[src/rtl/fir_requant_pkg.sv]
// fir_requant_pkg: constants shared by the FIR output requantiser.
//   SHIFT_W     - width of the right-shift amount (shifts 0..31)
//   DOUT16_MAX  - largest value of a 16-bit two's complement output sample
//   DOUT16_MIN  - smallest value of a 16-bit two's complement output sample
package fir_requant_pkg;

  localparam int SHIFT_W = 5;

  localparam logic signed [15:0] DOUT16_MAX = 16'sh7FFF;
  localparam logic signed [15:0] DOUT16_MIN = 16'sh8000;

endpackage

[src/rtl/fir_requant_sat.sv]
// fir_requant_sat: combinational clamp of a rounded DIN_W+1 bit value into
// the DOUT_W bit two's complement range.
//   din  - rounded/shifted sample, signed, DIN_W+1 bits
//   dout - clamped sample, DOUT_W bits
//   sat  - 1 when din lay outside the output range and was clamped
module fir_requant_sat
  import fir_requant_pkg::*;
#(
  parameter int DIN_W  = 32,
  parameter int DOUT_W = 16
) (
  input  logic signed [DIN_W:0]    din,
  output logic        [DOUT_W-1:0] dout,
  output logic                     sat
);

  logic signed [DIN_W:0] max_v;
  logic signed [DIN_W:0] min_v;

  // The common 16-bit output takes its bounds from the package; other
  // widths build them from the parameter.
  if (DOUT_W == 16) begin : g_bounds_pkg
    assign max_v = (DIN_W+1)'(DOUT16_MAX);
    assign min_v = (DIN_W+1)'(DOUT16_MIN);
  end else begin : g_bounds_gen
    assign max_v = {{(DIN_W+2-DOUT_W){1'b0}}, {(DOUT_W-1){1'b1}}};
    assign min_v = {{(DIN_W+2-DOUT_W){1'b1}}, {(DOUT_W-1){1'b0}}};
  end

  always_comb begin
    dout = din[DOUT_W-1:0];
    sat  = 1'b0;
    if (din > max_v) begin
      dout = max_v[DOUT_W-1:0];
      sat  = 1'b1;
    end else if (din < min_v) begin
      dout = min_v[DOUT_W-1:0];
      sat  = 1'b1;
    end
  end

endmodule

[src/rtl/fir_requant.sv]
// fir_requant: requantises an AXI-Stream of wide FIR results to DOUT_W bits.
// Stage 1 rounds half-up and arithmetic-shifts right by a per-frame shift;
// stage 2 saturates and holds the output registers.
//   aclk, aresetn          - clock, asynchronous active-low reset
//   s_axis_data_*          - input stream (tdata DIN_W, tvalid, tlast, tready)
//   m_axis_data_*          - output stream (tdata DOUT_W, tvalid, tlast,
//                            tuser = saturation flag, tready)
//   cfg_shift              - shift amount, sampled on the first beat of a frame
//   sat_clr, sat_cnt       - saturation counter clear / value; these ports
//                            exist only when FIR_REQUANT_SAT_CNT_EN is defined
// Handshake: a beat moves on a side only at a rising edge where tvalid and
// tready are both high; a stage advances when the next stage is empty or is
// emptied in the same cycle, so bubbles collapse.
module fir_requant
  import fir_requant_pkg::*;
#(
  parameter int DIN_W  = 32,
  parameter int DOUT_W = 16
) (
  input  logic                 aclk,
  input  logic                 aresetn,
  input  logic [DIN_W-1:0]     s_axis_data_tdata,
  input  logic                 s_axis_data_tvalid,
  input  logic                 s_axis_data_tlast,
  output logic                 s_axis_data_tready,
  output logic [DOUT_W-1:0]    m_axis_data_tdata,
  output logic                 m_axis_data_tvalid,
  output logic                 m_axis_data_tlast,
  output logic                 m_axis_data_tuser,
  input  logic                 m_axis_data_tready,
  input  logic [SHIFT_W-1:0]   cfg_shift
`ifdef FIR_REQUANT_SAT_CNT_EN
  ,
  input  logic                 sat_clr,
  output logic [15:0]          sat_cnt
`endif
);

  // Stage 1 registers
  logic                  v1_q, v1_d;
  logic signed [DIN_W:0] s1_data_q, s1_data_d;
  logic                  s1_last_q, s1_last_d;
  // Stage 2 / output registers
  logic                  v2_q, v2_d;
  logic [DOUT_W-1:0]     m_data_q, m_data_d;
  logic                  m_last_q, m_last_d;
  logic                  m_user_q, m_user_d;
  // Frame tracking
  logic [SHIFT_W-1:0]    shift_q, shift_d;
  logic                  frame_start_q, frame_start_d;
  // Holds tready low during reset and opens it on the first edge after.
  logic                  ready_en_q, ready_en_d;

  logic                  in_take, adv2, out_take;
  logic [SHIFT_W-1:0]    eff_shift;
  logic signed [DIN_W:0] x_ext, half, rnd_sum, rnd_res;
  logic [DOUT_W-1:0]     sat_data;
  logic                  sat_flag;

  assign s_axis_data_tready = ready_en_q && (!v1_q || !v2_q || m_axis_data_tready);
  assign in_take  = s_axis_data_tvalid && s_axis_data_tready;
  assign adv2     = v1_q && (!v2_q || m_axis_data_tready);
  assign out_take = v2_q && m_axis_data_tready;

  assign m_axis_data_tdata  = m_data_q;
  assign m_axis_data_tvalid = v2_q;
  assign m_axis_data_tlast  = m_last_q;
  assign m_axis_data_tuser  = m_user_q;

  // The first beat of a frame uses the live cfg_shift; later beats use the
  // value latched from that first beat.
  assign eff_shift = frame_start_q ? cfg_shift : shift_q;
  assign x_ext     = $signed({s_axis_data_tdata[DIN_W-1], s_axis_data_tdata});

  // Half-up rounding: add half an LSB of the result before the shift.
  // The extra bit keeps the add from overflowing for the largest input.
  always_comb begin
    half = '0;
    if (eff_shift != '0) begin
      half = (DIN_W+1)'(1) << (eff_shift - SHIFT_W'(1));
    end
    rnd_sum = x_ext + half;
    rnd_res = rnd_sum >>> eff_shift;
  end

  fir_requant_sat #(
    .DIN_W  (DIN_W),
    .DOUT_W (DOUT_W)
  ) u_sat (
    .din  (s1_data_q),
    .dout (sat_data),
    .sat  (sat_flag)
  );

  always_comb begin
    v1_d          = v1_q;
    s1_data_d     = s1_data_q;
    s1_last_d     = s1_last_q;
    v2_d          = v2_q;
    m_data_d      = m_data_q;
    m_last_d      = m_last_q;
    m_user_d      = m_user_q;
    shift_d       = shift_q;
    frame_start_d = frame_start_q;
    ready_en_d    = 1'b1;

    if (in_take) begin
      v1_d          = 1'b1;
      s1_data_d     = rnd_res;
      s1_last_d     = s_axis_data_tlast;
      shift_d       = eff_shift;
      frame_start_d = s_axis_data_tlast;
    end else if (adv2) begin
      v1_d = 1'b0;
    end

    // Output payload changes only when a new beat moves in, so it is
    // stable while the downstream stalls.
    if (adv2) begin
      v2_d     = 1'b1;
      m_data_d = sat_data;
      m_last_d = s1_last_q;
      m_user_d = sat_flag;
    end else if (out_take) begin
      v2_d = 1'b0;
    end
  end

  always_ff @(posedge aclk or negedge aresetn) begin
    if (!aresetn) begin
      v1_q          <= 1'b0;
      s1_data_q     <= '0;
      s1_last_q     <= 1'b0;
      v2_q          <= 1'b0;
      m_data_q      <= '0;
      m_last_q      <= 1'b0;
      m_user_q      <= 1'b0;
      shift_q       <= '0;
      frame_start_q <= 1'b1;
      ready_en_q    <= 1'b0;
    end else begin
      v1_q          <= v1_d;
      s1_data_q     <= s1_data_d;
      s1_last_q     <= s1_last_d;
      v2_q          <= v2_d;
      m_data_q      <= m_data_d;
      m_last_q      <= m_last_d;
      m_user_q      <= m_user_d;
      shift_q       <= shift_d;
      frame_start_q <= frame_start_d;
      ready_en_q    <= ready_en_d;
    end
  end

`ifdef FIR_REQUANT_SAT_CNT_EN
  logic [15:0] sat_cnt_q, sat_cnt_d;

  // Counts delivered saturated beats; sticks at all-ones, clear has priority.
  always_comb begin
    sat_cnt_d = sat_cnt_q;
    if (sat_clr) begin
      sat_cnt_d = '0;
    end else if (out_take && m_user_q && (sat_cnt_q != 16'hFFFF)) begin
      sat_cnt_d = sat_cnt_q + 16'd1;
    end
  end

  always_ff @(posedge aclk or negedge aresetn) begin
    if (!aresetn) begin
      sat_cnt_q <= '0;
    end else begin
      sat_cnt_q <= sat_cnt_d;
    end
  end

  assign sat_cnt = sat_cnt_q;
`endif

endmodule

[config.mk]
export PLATFORM = asap7
export DESIGN_NAME = fir_requant
export DESIGN_NICKNAME = d
export VERILOG_FILES = /design/src/rtl/fir_requant_pkg.sv /design/src/rtl/fir_requant_sat.sv /design/src/rtl/fir_requant.sv
export SDC_FILE = /design/constraint.sdc
export NUM_CORES = 1
export LEC_CHECK = 0
export BUFFER_PORTS_ARGS = -buffer_cell BUFx2_ASAP7_75t_R
export CAP_MARGIN = 20
export CORE_MARGIN = 1
export CORE_UTILIZATION = 50
export CORNER = BC
export CTS_CLUSTER_DIAMETER = 20
export DETAILED_ROUTE_END_ITERATION = 10
export GPL_ROUTABILITY_DRIVEN = 1
export HOLD_SLACK_MARGIN = 2.0
export PLACE_DENSITY = 0.67
export SLEW_MARGIN = 15
export SYNTH_ARGS = -nofsm -noshare
export SYNTH_HDL_FRONTEND = slang
export SYNTH_SLANG_ARGS = --single-unit
export TNS_END_PERCENT = 50
[constraint.sdc]
# times in ps, capacitances in fF
create_clock -name aclk -period 550 [get_ports aclk]
set_clock_uncertainty 10 [all_clocks]
set_input_delay 27.5 -clock aclk [delete_from_list [all_inputs] [get_ports aclk]]
set_output_delay 27.5 -clock aclk [all_outputs]
set_load 2 [all_outputs]
==> results.yml, run 1 <==
status:
  outcome: "complete, no violations"
yosys:
  synth-async-reset-ratio_pct: 100.0
  syn_inst: 1346
  syn-cell-area_um2: 160.0
  ys_ff_latch: 60
  yosys_warnings: 1
  ys_seq_area_share_pct: 14.21
  syn_area_per_cell_um2: 0.1189
  synthDistinctLibCells: 54
  yosys_most_used_dff: "DFFASRHQNx1"
worst_setup_path:
  arrival_ps: 567
  cp-endpoint: "s1_data_q[3]"
  crit_path_start_kind: "flop"
  ff2ff_path_depth: 13
  required_ps: 582
  cp-startpoint: "frame_start_q"
  path_class: "flop to flop"
  endpoint_kind: "flop"
  r2r_start: "frame_start_q"
  rr_endpoint: "s1_data_q[3]"
  cp_max_fo: 25
  r2r_slack_ps: 15
die:
  num_rows: 65
  die_h_um: 19.89
  core_area_um2: 312.7
  dieArea_um2: 395.6
  fp.dieW_um: 19.89
  start_util_pct: 51.17
  pin_count: 62
finish:
  final_cell_mix: "129 x AO21x1, 104 x AND2x2, 97 x NAND2x1, 81 x OA21x2"
  area_delta_synth_final_pct: 4.638
  drive_above_1_share_pct: 36.84
  layout_commonest_cell: "AO21x1"
  fin_nets: 1455
  instances_no_fill: 1547
  fin_area_um2: 167.4
  fillers: 1731
  antenna_cells: 0
clocking:
  post-cts-setup-buffer-count: 0
  cts_root_buffer: "BUFx4"
  numCtsBuffers: 9
  cts_resized: 0
  path_clk_slew_ps: 19
  numClockSinks: 60
  cts_tree: "done"
  cts_buffer_depth: 2
  h-tree-depth: 3
  clk_latency_ps: 49
placed_design:
  place.gp.congestion: 0.6993
  dp_cells: 1525
  numPortBuffers: 61
  dp_hpwl_mm: 3.966
  dpl-instance-area_um2: 165.1
routing:
  wire_per_inst_um: 3.210
  postRouteAntennaNets: 0
  drc: 0
  via_per_inst: 9.497
  wl_mm: 4.966
  num_vias: 14690
  first_pass_iters: 5
  drt-initial-drc-count: 648
pwr:
  peakVddDrop_uv: 2290
  power-per-cell-area_nw_per_um2: 8524
  total_power_mw: 1.427
  power.leakage_nw: 101.4
timing:
  setup_viol: 0
  clock.fmax_mhz: 1870
  drv_slew: 0
  fin_crit_ps: 534.7
  fin_crit_sh_pct: 97.21
  rsz0062_at_grt: "false"
  final_hold_viol_count: 0
  tightest_slew_ps: 206.3
  setup-tns-final_ps: 0
  slew_headroom_pct: 35.52
global_routing:
  grt_pass1_vias: 12390
  grt_pass1_wl_mm: 7.256
  grt_usage_pct: 14.95
  grt.overflow.total: 0
  grt_max_degree: 61
run:
  maxCapViolations: 0
worst_hold_path:
  worstHoldPathType: "input port to async pin"
## worst max-delay path, stage by stage, from the launching register on
cell and delay (ps):
DFFASRHQNx1 70, INVx5 26, NAND2x1 49, NAND2x1 40, OR5x1 52, AND2x2 22
OR5x1 41, OR4x1 34, AND4x2 19, OA21x2 17, OR4x1 39, OA221x2 37
OA221x2 25, AO222x2 31
## where the power goes
group	switching, mW	total [mW]	leakage (nW)	internal [mW]
Clock	0.0695	0.134	1.36	0.0646
Sequential	0.0572	0.298	7.07	0.241
Combinational	0.569	0.995	92.9	0.426
Total	0.696	1.43	101	0.731
## synth_stat cells (3+ instances only)
cell / count / area share, %
OR4x1: 39 / 2.5
OA33x2: 6 / 0.55
BUFx3: 16 / 0.87
OA22x2: 5 / 0.46
OA31x2: 13 / 1.8
AOI221x1: 11 / 1.4
AND5x1: 11 / 0.80
INVx1: 76 / 2.1
AND3x1: 76 / 4.2
AO21x1: 129 / 7.1
AOI22x1: 17 / 1.5
NAND2x2: 4 / 0.36
OR2x2: 31 / 1.7
XOR2x2: 6 / 0.60
AOI21x1: 41 / 3.0
OA21x2: 81 / 5.2
NAND3x1: 10 / 1.0
BUFx6f: 4 / 0.36
AOI211x1: 18 / 2.0
OR3x1: 60 / 3.3
AND4x1: 24 / 1.5
AND2x4: 3 / 0.27
AO221x1: 30 / 2.7
OA221x2: 5 / 0.73
OAI21x1: 23 / 1.7
XNOR2x2: 37 / 3.7
NOR3x1: 15 / 1.5
DFFASRHQNx1: 60 / 14
BUFx2: 71 / 3.2
AO31x2: 8 / 1.2
OA211x2: 67 / 4.9
AO22x1: 13 / 1.1
NAND2x1: 97 / 5.3
AND2x2: 104 / 5.7
AO211x2: 26 / 3.8
OR5x1: 16 / 1.2
NOR2x1: 35 / 1.9
AO32x1: 29 / 2.1
OA222x2: 3 / 0.33
AO222x2: 6 / 0.66
## routing by layer
layer | vias up | track usage, % | routed length [µm]
M1 | 5216 | - | -
M2 | 8049 | 33.95 | 1666
M3 | 1286 | 30.90 | 2451
M4 | 139 | 3.924 | 666
M5 | 2 | 3.690 | 180
M6 | 0 | 0 | 1
M7 | - | 0 | 0
## sequential cells by signal, indices dropped and copies added (netlist names)
name,flops
s1_data_q,32
m_axis_data_tdata,16
shift_q,5
frame_start_q,1
m_axis_data_tlast,1
m_axis_data_tuser,1
m_axis_data_tvalid,1
ready_en_q,1
s1_last_q,1
v1_q,1
## through the flow
stage	hold slack [ps]	setup slack, ps	utilization (%)
floorplan	-8.292	33.42	-
global placement	27.74	39.03	52.78
detailed placement	28.26	32.29	52.78
CTS	6.263	26.45	53.43
global route	5.835	4.811	53.54
finish	1.828	15.32	53.54
## timing repair
item                                    4_1_cts  5_1_grt
hold buffers                                  4        0
endpoints found under the setup margin        0        0
hold endpoints to repair                      4        0
## kinds of logic (layout without fill, tap and decap cells)
kind of cell	Yosys count	after routing	synth area share, %
AOI/OAI and AO/OA	536	536	42.51
and+or+nand+nor	529	529	31.45
buffers and inverters	173	184	7.089
DFF	60	60	14.21
xor gates and xnor gates	44	44	4.419
adders and majority gates	3	3	0.2916
other	1	61	0.02733
## cell type report
cell class / count / area, µm² / share of cell area, %
Sequential cell: 60 / 22.74 / 13.58
Tap cell: 130 / 3.791 / 2.264
Multi-Input combinational cell: 1112 / 125.9 / 75.18
Inverter: 79 / 3.543 / 2.116
Timing Repair Buffer: 89 / 7.071 / 4.223
Tie cell: 61 / 2.668 / 1.594
Clock inverter: 5 / 0.4082 / 0.2438
Clock buffer: 11 / 1.327 / 0.7924
## worst min-delay path by stage
stage                                  start                 end  slack (ps)  cells past startpoint
after global routing       s_axis_data_tlast       frame_start_q           6                      4
after global placement    m_axis_data_tready  m_axis_data_tvalid          28                      2
after floorplan                      aresetn       frame_start_q          -8                      0
final                                aresetn   m_axis_data_tlast           2                      1
after CTS                  s_axis_data_tlast       frame_start_q           6                      4
after detailed placement  m_axis_data_tready  m_axis_data_tvalid          28                      2
Note: power is estimated with default switching activity, not from simulation.
==> inputs of run 2 (changes only) <==
--- a/config.mk
+++ b/config.mk
@@ -7,6 +7,7 @@
 export LEC_CHECK = 0
 export BUFFER_PORTS_ARGS = -buffer_cell BUFx2_ASAP7_75t_R
 export CAP_MARGIN = 20
+export CORE_ASPECT_RATIO = 1.25
 export CORE_MARGIN = 1
 export CORE_UTILIZATION = 50
 export CORNER = BC
@@ -15,7 +16,6 @@
 export GPL_ROUTABILITY_DRIVEN = 1
 export HOLD_SLACK_MARGIN = 2.0
 export PLACE_DENSITY = 0.67
-export SLEW_MARGIN = 15
 export SYNTH_ARGS = -nofsm -noshare
 export SYNTH_HDL_FRONTEND = slang
 export SYNTH_SLANG_ARGS = --single-unit
==> run 2 against run 1 <==
Compared with the run above: sequential power about the same; fmax fell by 0.41%; register-to-register slack lost 2 ps; final cell count rose by 0.90%; cell area is 0.12% higher; utilization shrank 0.15 points; critical path depth is the same; via count grew 1.0%; combinational power grew 0.4%; total power up 0.89%; flip-flop and latch count stayed put.
==> results.yml, run 2 (synthesis gave the netlist of run 1 again) <==
status:
  outcome: "complete, no violations"
routing:
  via_per_inst: 9.507
  first_pass_iters: 4
  wire_per_inst_um: 3.286
  wl_mm: 5.129
  drt-m2-wl_mm: 1.621
  drt-initial-drc-count: 440
  num_vias: 14840
  wl_m4_um: 565
  drc: 0
  postRouteAntennaNets: 0
  wl_m3_mm: 2.585
finish:
  fin_nets: 1453
  antenna_cells: 0
  area_delta_synth_final_pct: 4.765
  drive_above_1_share_pct: 36.75
  layout_commonest_cell: "AO21x1"
  final_cell_mix: "129 x AO21x1, 104 x AND2x2, 97 x NAND2x1, 81 x OA21x2"
  fin_area_um2: 167.6
  largest_reg_flops: 32
  fillers: 1785
  top_register: "s1_data_q"
timing:
  final_hold_viol_count: 0
  fin_crit_sh_pct: 97.61
  tightest_slew_ps: 205.2
  rsz0062_at_grt: "false"
  slew_headroom_pct: 35.86
  fin_crit_ps: 536.9
  setup_viol: 0
  clock.fmax_mhz: 1863
  setup-tns-final_ps: 0
  drv_slew: 0
worst_setup_path:
  ff2ff_path_depth: 13
  crit_path_top_delay_cell: "DFFASRHQNx1"
  cpLargestDelayFamily: "simple AND/OR/NAND/NOR gates"
  endpoint_kind: "flop"
  cp_max_fo: 25
  slowest_delay_ps: 67
  required_ps: 583
  crit_buf_inv: 1
  cp.depth: 13
  crit_top_cell: "NAND2x1"
  arrival_ps: 570
  crit_chain: "INVx5, NAND2x1, NAND2x1, OR5x1, NAND2x1, AND4x1, AND4x1, OA31x2, NOR3x1, AO221x1, AO32x1, AO32x1, OR3x1"
  path_class: "flop to flop"
  crit_path_start_kind: "flop"
pwr:
  power.leakage_nw: 101.0
  peakVddDrop_uv: 3899
  power-per-cell-area_nw_per_um2: 8589
  total_power_mw: 1.440
clocking:
  cts_buffer_depth: 2
  numClockSinks: 60
  cts_tree: "done"
  clk_latency_ps: 50
  h-tree-depth: 3
  path_clk_slew_ps: 19
  numCtsBuffers: 9
  cts_root_buffer: "BUFx4"
global_routing:
  grt_usage_pct: 15.18
  grt_max_degree: 61
  grt_pass1_wl_mm: 7.423
  grt_pass1_vias: 12680
  grt.overflow.total: 0
worst_hold_path:
  worstHoldPathType: "input port to async pin"
die:
  dieArea_um2: 396.0
  die_h_um: 22
  pin_count: 62
  core_area_um2: 314.0
  fp.dieW_um: 18
  num_rows: 73
  start_util_pct: 50.96
run:
  maxCapViolations: 0
placed_design:
  place.gp.congestion: 0.6855
  dp_hpwl_mm: 4.104
  dpl-instance-area_um2: 165.5
  numPortBuffers: 61
run 2: cell count changes in the layout (fill, tap and decap cells not counted), sizes merged:
cell  delta
INV      -3
BUF      +1
run 2: per-stage QoR:
stage	hold slack (ps)	setup slack (ps)	util, %	instances
global route	7.143	11.22	53.39	1561
detailed placement	28.38	35.57	52.70	1541
global placement	27.87	39.02	52.70	1541
CTS	7.406	30.62	53.39	1561
floorplan	-8.292	33.42	-	1406
finish	2.927	13.14	53.39	1561
run 2: area by class of cell:
cell class	count	area [µm²]	share of cell area, %
Clock buffer	14	1.706	1.018
Clock inverter	2	0.1750	0.1044
Inverter	79	3.543	2.113
Multi-Input combinational cell	1112	125.9	75.09
Sequential cell	60	22.74	13.57
Tap cell	146	4.257	2.540
Tie cell	61	2.668	1.592
Timing Repair Buffer	87	6.663	3.975
run 2: path summary, 6_finish.rpt:
path	startpoint	endpoint	slack (ps)
max in group asynchronous	aresetn	frame_start_q	454
max	frame_start_q	s1_data_q[1]	13
min in group aclk	s_axis_data_tlast	frame_start_q	7
max reg2reg	frame_start_q	s1_data_q[1]	13
min reg2reg	m_axis_data_tuser	m_axis_data_tuser	29
min	aresetn	m_axis_data_tvalid	3
run 2: worst register-to-register path, stage by stage (launching register included):
cell and delay, ps:
DFFASRHQNx1 67, INVx5 26, NAND2x1 49, NAND2x1 48, OR5x1 58, NAND2x1 29
AND4x1 27, AND4x1 29, OA31x2 26, NOR3x1 40, AO221x1 41, AO32x1 33
AO32x1 26, OR3x1 20
run 2: routing by layer:
layer / vias to the layer above / part of all wire [%] / track usage, %
M6: 10 / 0.058 / 0
M1: 5212 / - / -
M5: 13 / 6.7 / 6.698
M2: 8081 / 32 / 31.63
M7: - / 0.21 / 0.1422
M4: 192 / 11 / 3.019
M3: 1332 / 50 / 32.22
run 2: power by group:
part	switching, mW	total [mW]	internal, mW
sequential	0.0567	0.298	0.241
combinational	0.575	0.999	0.424
clock	0.0644	0.143	0.0782
run 2: what timing repair did:
action	CTS	global route
resized for setup	0	0
setup buffers	0	0
hold endpoints to repair	4	0
hold buffers	4	0
endpoints found under the setup margin	0	0
==> inputs of run 3 (changes only) <==
--- a/config.mk
+++ b/config.mk
@@ -15,7 +15,8 @@
 export DETAILED_ROUTE_END_ITERATION = 10
 export GPL_ROUTABILITY_DRIVEN = 1
 export HOLD_SLACK_MARGIN = 2.0
-export PLACE_DENSITY = 0.67
+export PLACE_DENSITY = 0.7
+export SLEW_MARGIN = 20
 export SYNTH_ARGS = -nofsm -noshare
 export SYNTH_HDL_FRONTEND = slang
 export SYNTH_SLANG_ARGS = --single-unit
==> constraint.sdc (replaced) <==
# times in ps, capacitances in fF
create_clock -name aclk -period 480 [get_ports aclk]
set_clock_uncertainty 10 [all_clocks]
set_input_delay 24 -clock aclk [delete_from_list [all_inputs] [get_ports aclk]]
set_output_delay 24 -clock aclk [all_outputs]
set_load 2 [all_outputs]
==> run 3 against run 2 <==
Compared with the run above: count of clock-buffer cells in the layout is 1 lower; first-iteration DRC count grew 19%; flip-flop and latch count unchanged; worst hold slack lost 0.31 ps; fmax is 13% higher; sequential power up 11%; final cell count rose by 3.8%; register-to-register slack got worse by 8 ps; critical path type unchanged; largest power group unchanged.
==> results.yml, run 3 (synthesis gave the netlist of run 1 again) <==
worst_setup_path:
  arrival_ps: 507
  crit_path_start_kind: "flop"
  r2r_start: "frame_start_q"
  slowest_delay_ps: 44
  crit_path_top_delay_cell: "DFFASRHQNx1"
  r2r_slack_ps: 5
  required_ps: 512
  path_class: "flop to flop"
  rr_endpoint: "s1_data_q[1]"
  crit_chain: "BUFx3, BUFx6f, OR3x1, AND2x2, AO21x2, OR4x2, OAI21x1, AO21x1, AND4x1, OA31x2, NOR3x1, AO221x1, AO32x1, AO32x1, OR3x1"
  ff2ff_path_depth: 15
  cp_max_fo: 26
  endpoint_kind: "flop"
clocking:
  clk_latency_ps: 48
  numClockSinks: 60
  numCtsBuffers: 9
  cts_buffer_depth: 2
  cts_tree: "done"
  path_clk_slew_ps: 18
  cts_root_buffer: "BUFx4"
  h-tree-depth: 3
finish:
  top_register: "s1_data_q"
  layout_commonest_cell: "AO21x1"
  seq_area_um2: 22.74
  multi_input_area_um2: 126.0
  fin_nets: 1512
  fin_area_um2: 173.2
  drive_above_1_share_pct: 39.62
  fillers: 1789
  area_delta_synth_final_pct: 8.219
  antenna_cells: 0
  largest_reg_flops: 32
  final_cell_mix: "127 x AO21x1, 104 x AND2x2, 96 x NAND2x1, 81 x OA21x2, 76 x INVx1"
die:
  pin_count: 62
  num_rows: 73
  core_area_um2: 314.0
  die_h_um: 22
  start_util_pct: 50.96
  fp.dieW_um: 18
  dieArea_um2: 396.0
routing:
  wl_m4_um: 610
  wire_per_inst_um: 3.155
  first_pass_iters: 5
  wl_m3_mm: 2.636
  drt-initial-drc-count: 524
  drt-m2-wl_mm: 1.562
  wl_mm: 5.111
  top_signal_layer_used: "M6"
  postRouteAntennaNets: 0
  drc: 0
  via_per_inst: 9.288
  num_vias: 15050
placed_design:
  place.gp.congestion: 0.6877
  numPortBuffers: 61
  dp_hpwl_mm: 4.126
  dpl-instance-area_um2: 170.0
timing:
  drv_slew: 0
  clock.fmax_mhz: 2104
  fin_crit_ps: 475.4
  setup_viol: 0
  whs_ps: 2.616
  fin_crit_sh_pct: 99.03
  tightest_slew_ps: 203.9
  slew_headroom_pct: 36.29
  final_hold_viol_count: 0
pwr:
  peakVddDrop_uv: 4800
  power.leakage_nw: 106.6
  power-per-cell-area_nw_per_um2: 9807
run:
  maxCapViolations: 0
worst_hold_path:
  worstHoldPathType: "input port to async pin"
global_routing:
  grt_pass1_wl_mm: 7.384
  grt_usage_pct: 15.03
  grt_pass1_vias: 12750
  grt_max_degree: 61
  grt.overflow.total: 0
status:
  outcome: "complete, no violations"
## run 3: changes by cell type in the layout (fill, tap and decap cells not counted), moves of 2 or more
| cell | before | now |
|---|---|---|
| BUFx3 | 22 | 74 |
| AO21x1 | 129 | 127 |
| BUFx6f | 0 | 6 |
| AO21x2 | 0 | 2 |
| INVx3 | 1 | 3 |
## run 3: where the power goes
part           internal [mW]  switching, mW  total, mW
Sequential             0.276         0.0553      0.331
Clock                 0.0809         0.0742      0.155
Combinational          0.532          0.680       1.21
Total                  0.889          0.809       1.70
## run 3: layer usage
layer  up-vias  GRT usage, %
M1        5329             -
M2        8205         31.10
M3        1314         32.88
M4         194         3.058
M5           4         5.594
M6           0             0
M7           -             0
## run 3: what timing repair did
action | 4_1_cts | 5_1_grt
gates cloned | 0 | 0
hold buffers | 4 | 0
hold endpoints to repair | 4 | 0
resized for setup | 0 | 5
setup buffers | 2 | 8
pin swaps | 0 | 4
endpoints found under the setup margin | 24 | 27
## run 3: critical path: cells and delay by family (launching register included)
kind,cells,cell delay [ps]
flip-flops,1,44
AO/OA/AOI/OAI,7,185
AND/OR/NAND/NOR,6,175
buffers and inverters,2,40
## run 3: worst max path at each step
stage                             start           end  slack, ps  cells after the start
after floorplan           frame_start_q  s1_data_q[2]         -7                     20
after global placement    frame_start_q  s1_data_q[3]         -3                     14
after detailed placement  frame_start_q  s1_data_q[3]         -5                     14
after CTS                 frame_start_q  s1_data_q[3]          2                     15
after global routing      frame_start_q  s1_data_q[3]         -2                     16
final                     frame_start_q  s1_data_q[1]          5                     15
## run 3: cell type report
cell class / instances / share of cell area [%]
inverters: 79 / 2.046
clock buffers: 13 / 0.8841
tie cells: 61 / 1.541
multi-input cells: 1112 / 72.76
repair buffers: 146 / 7.047
clock inverters: 3 / 0.1263
well taps: 146 / 2.459
flip-flops and latches: 60 / 13.13
## run 3: through the flow
step	setup slack (ps)	total power, mW	utilization (%)	setup TNS [ps]	std cells
after floorplan	-7.150	1.311	-	-21.45	1406
after global placement	-2.843	1.507	54.16	-3.805	1590
after detailed placement	-5.191	1.512	54.16	-14.17	1590
after CTS	2.460	1.667	54.86	0	1612
after global routing	-1.638	1.737	55.15	-1.904	1620
final	4.649	1.698	55.15	0	1620
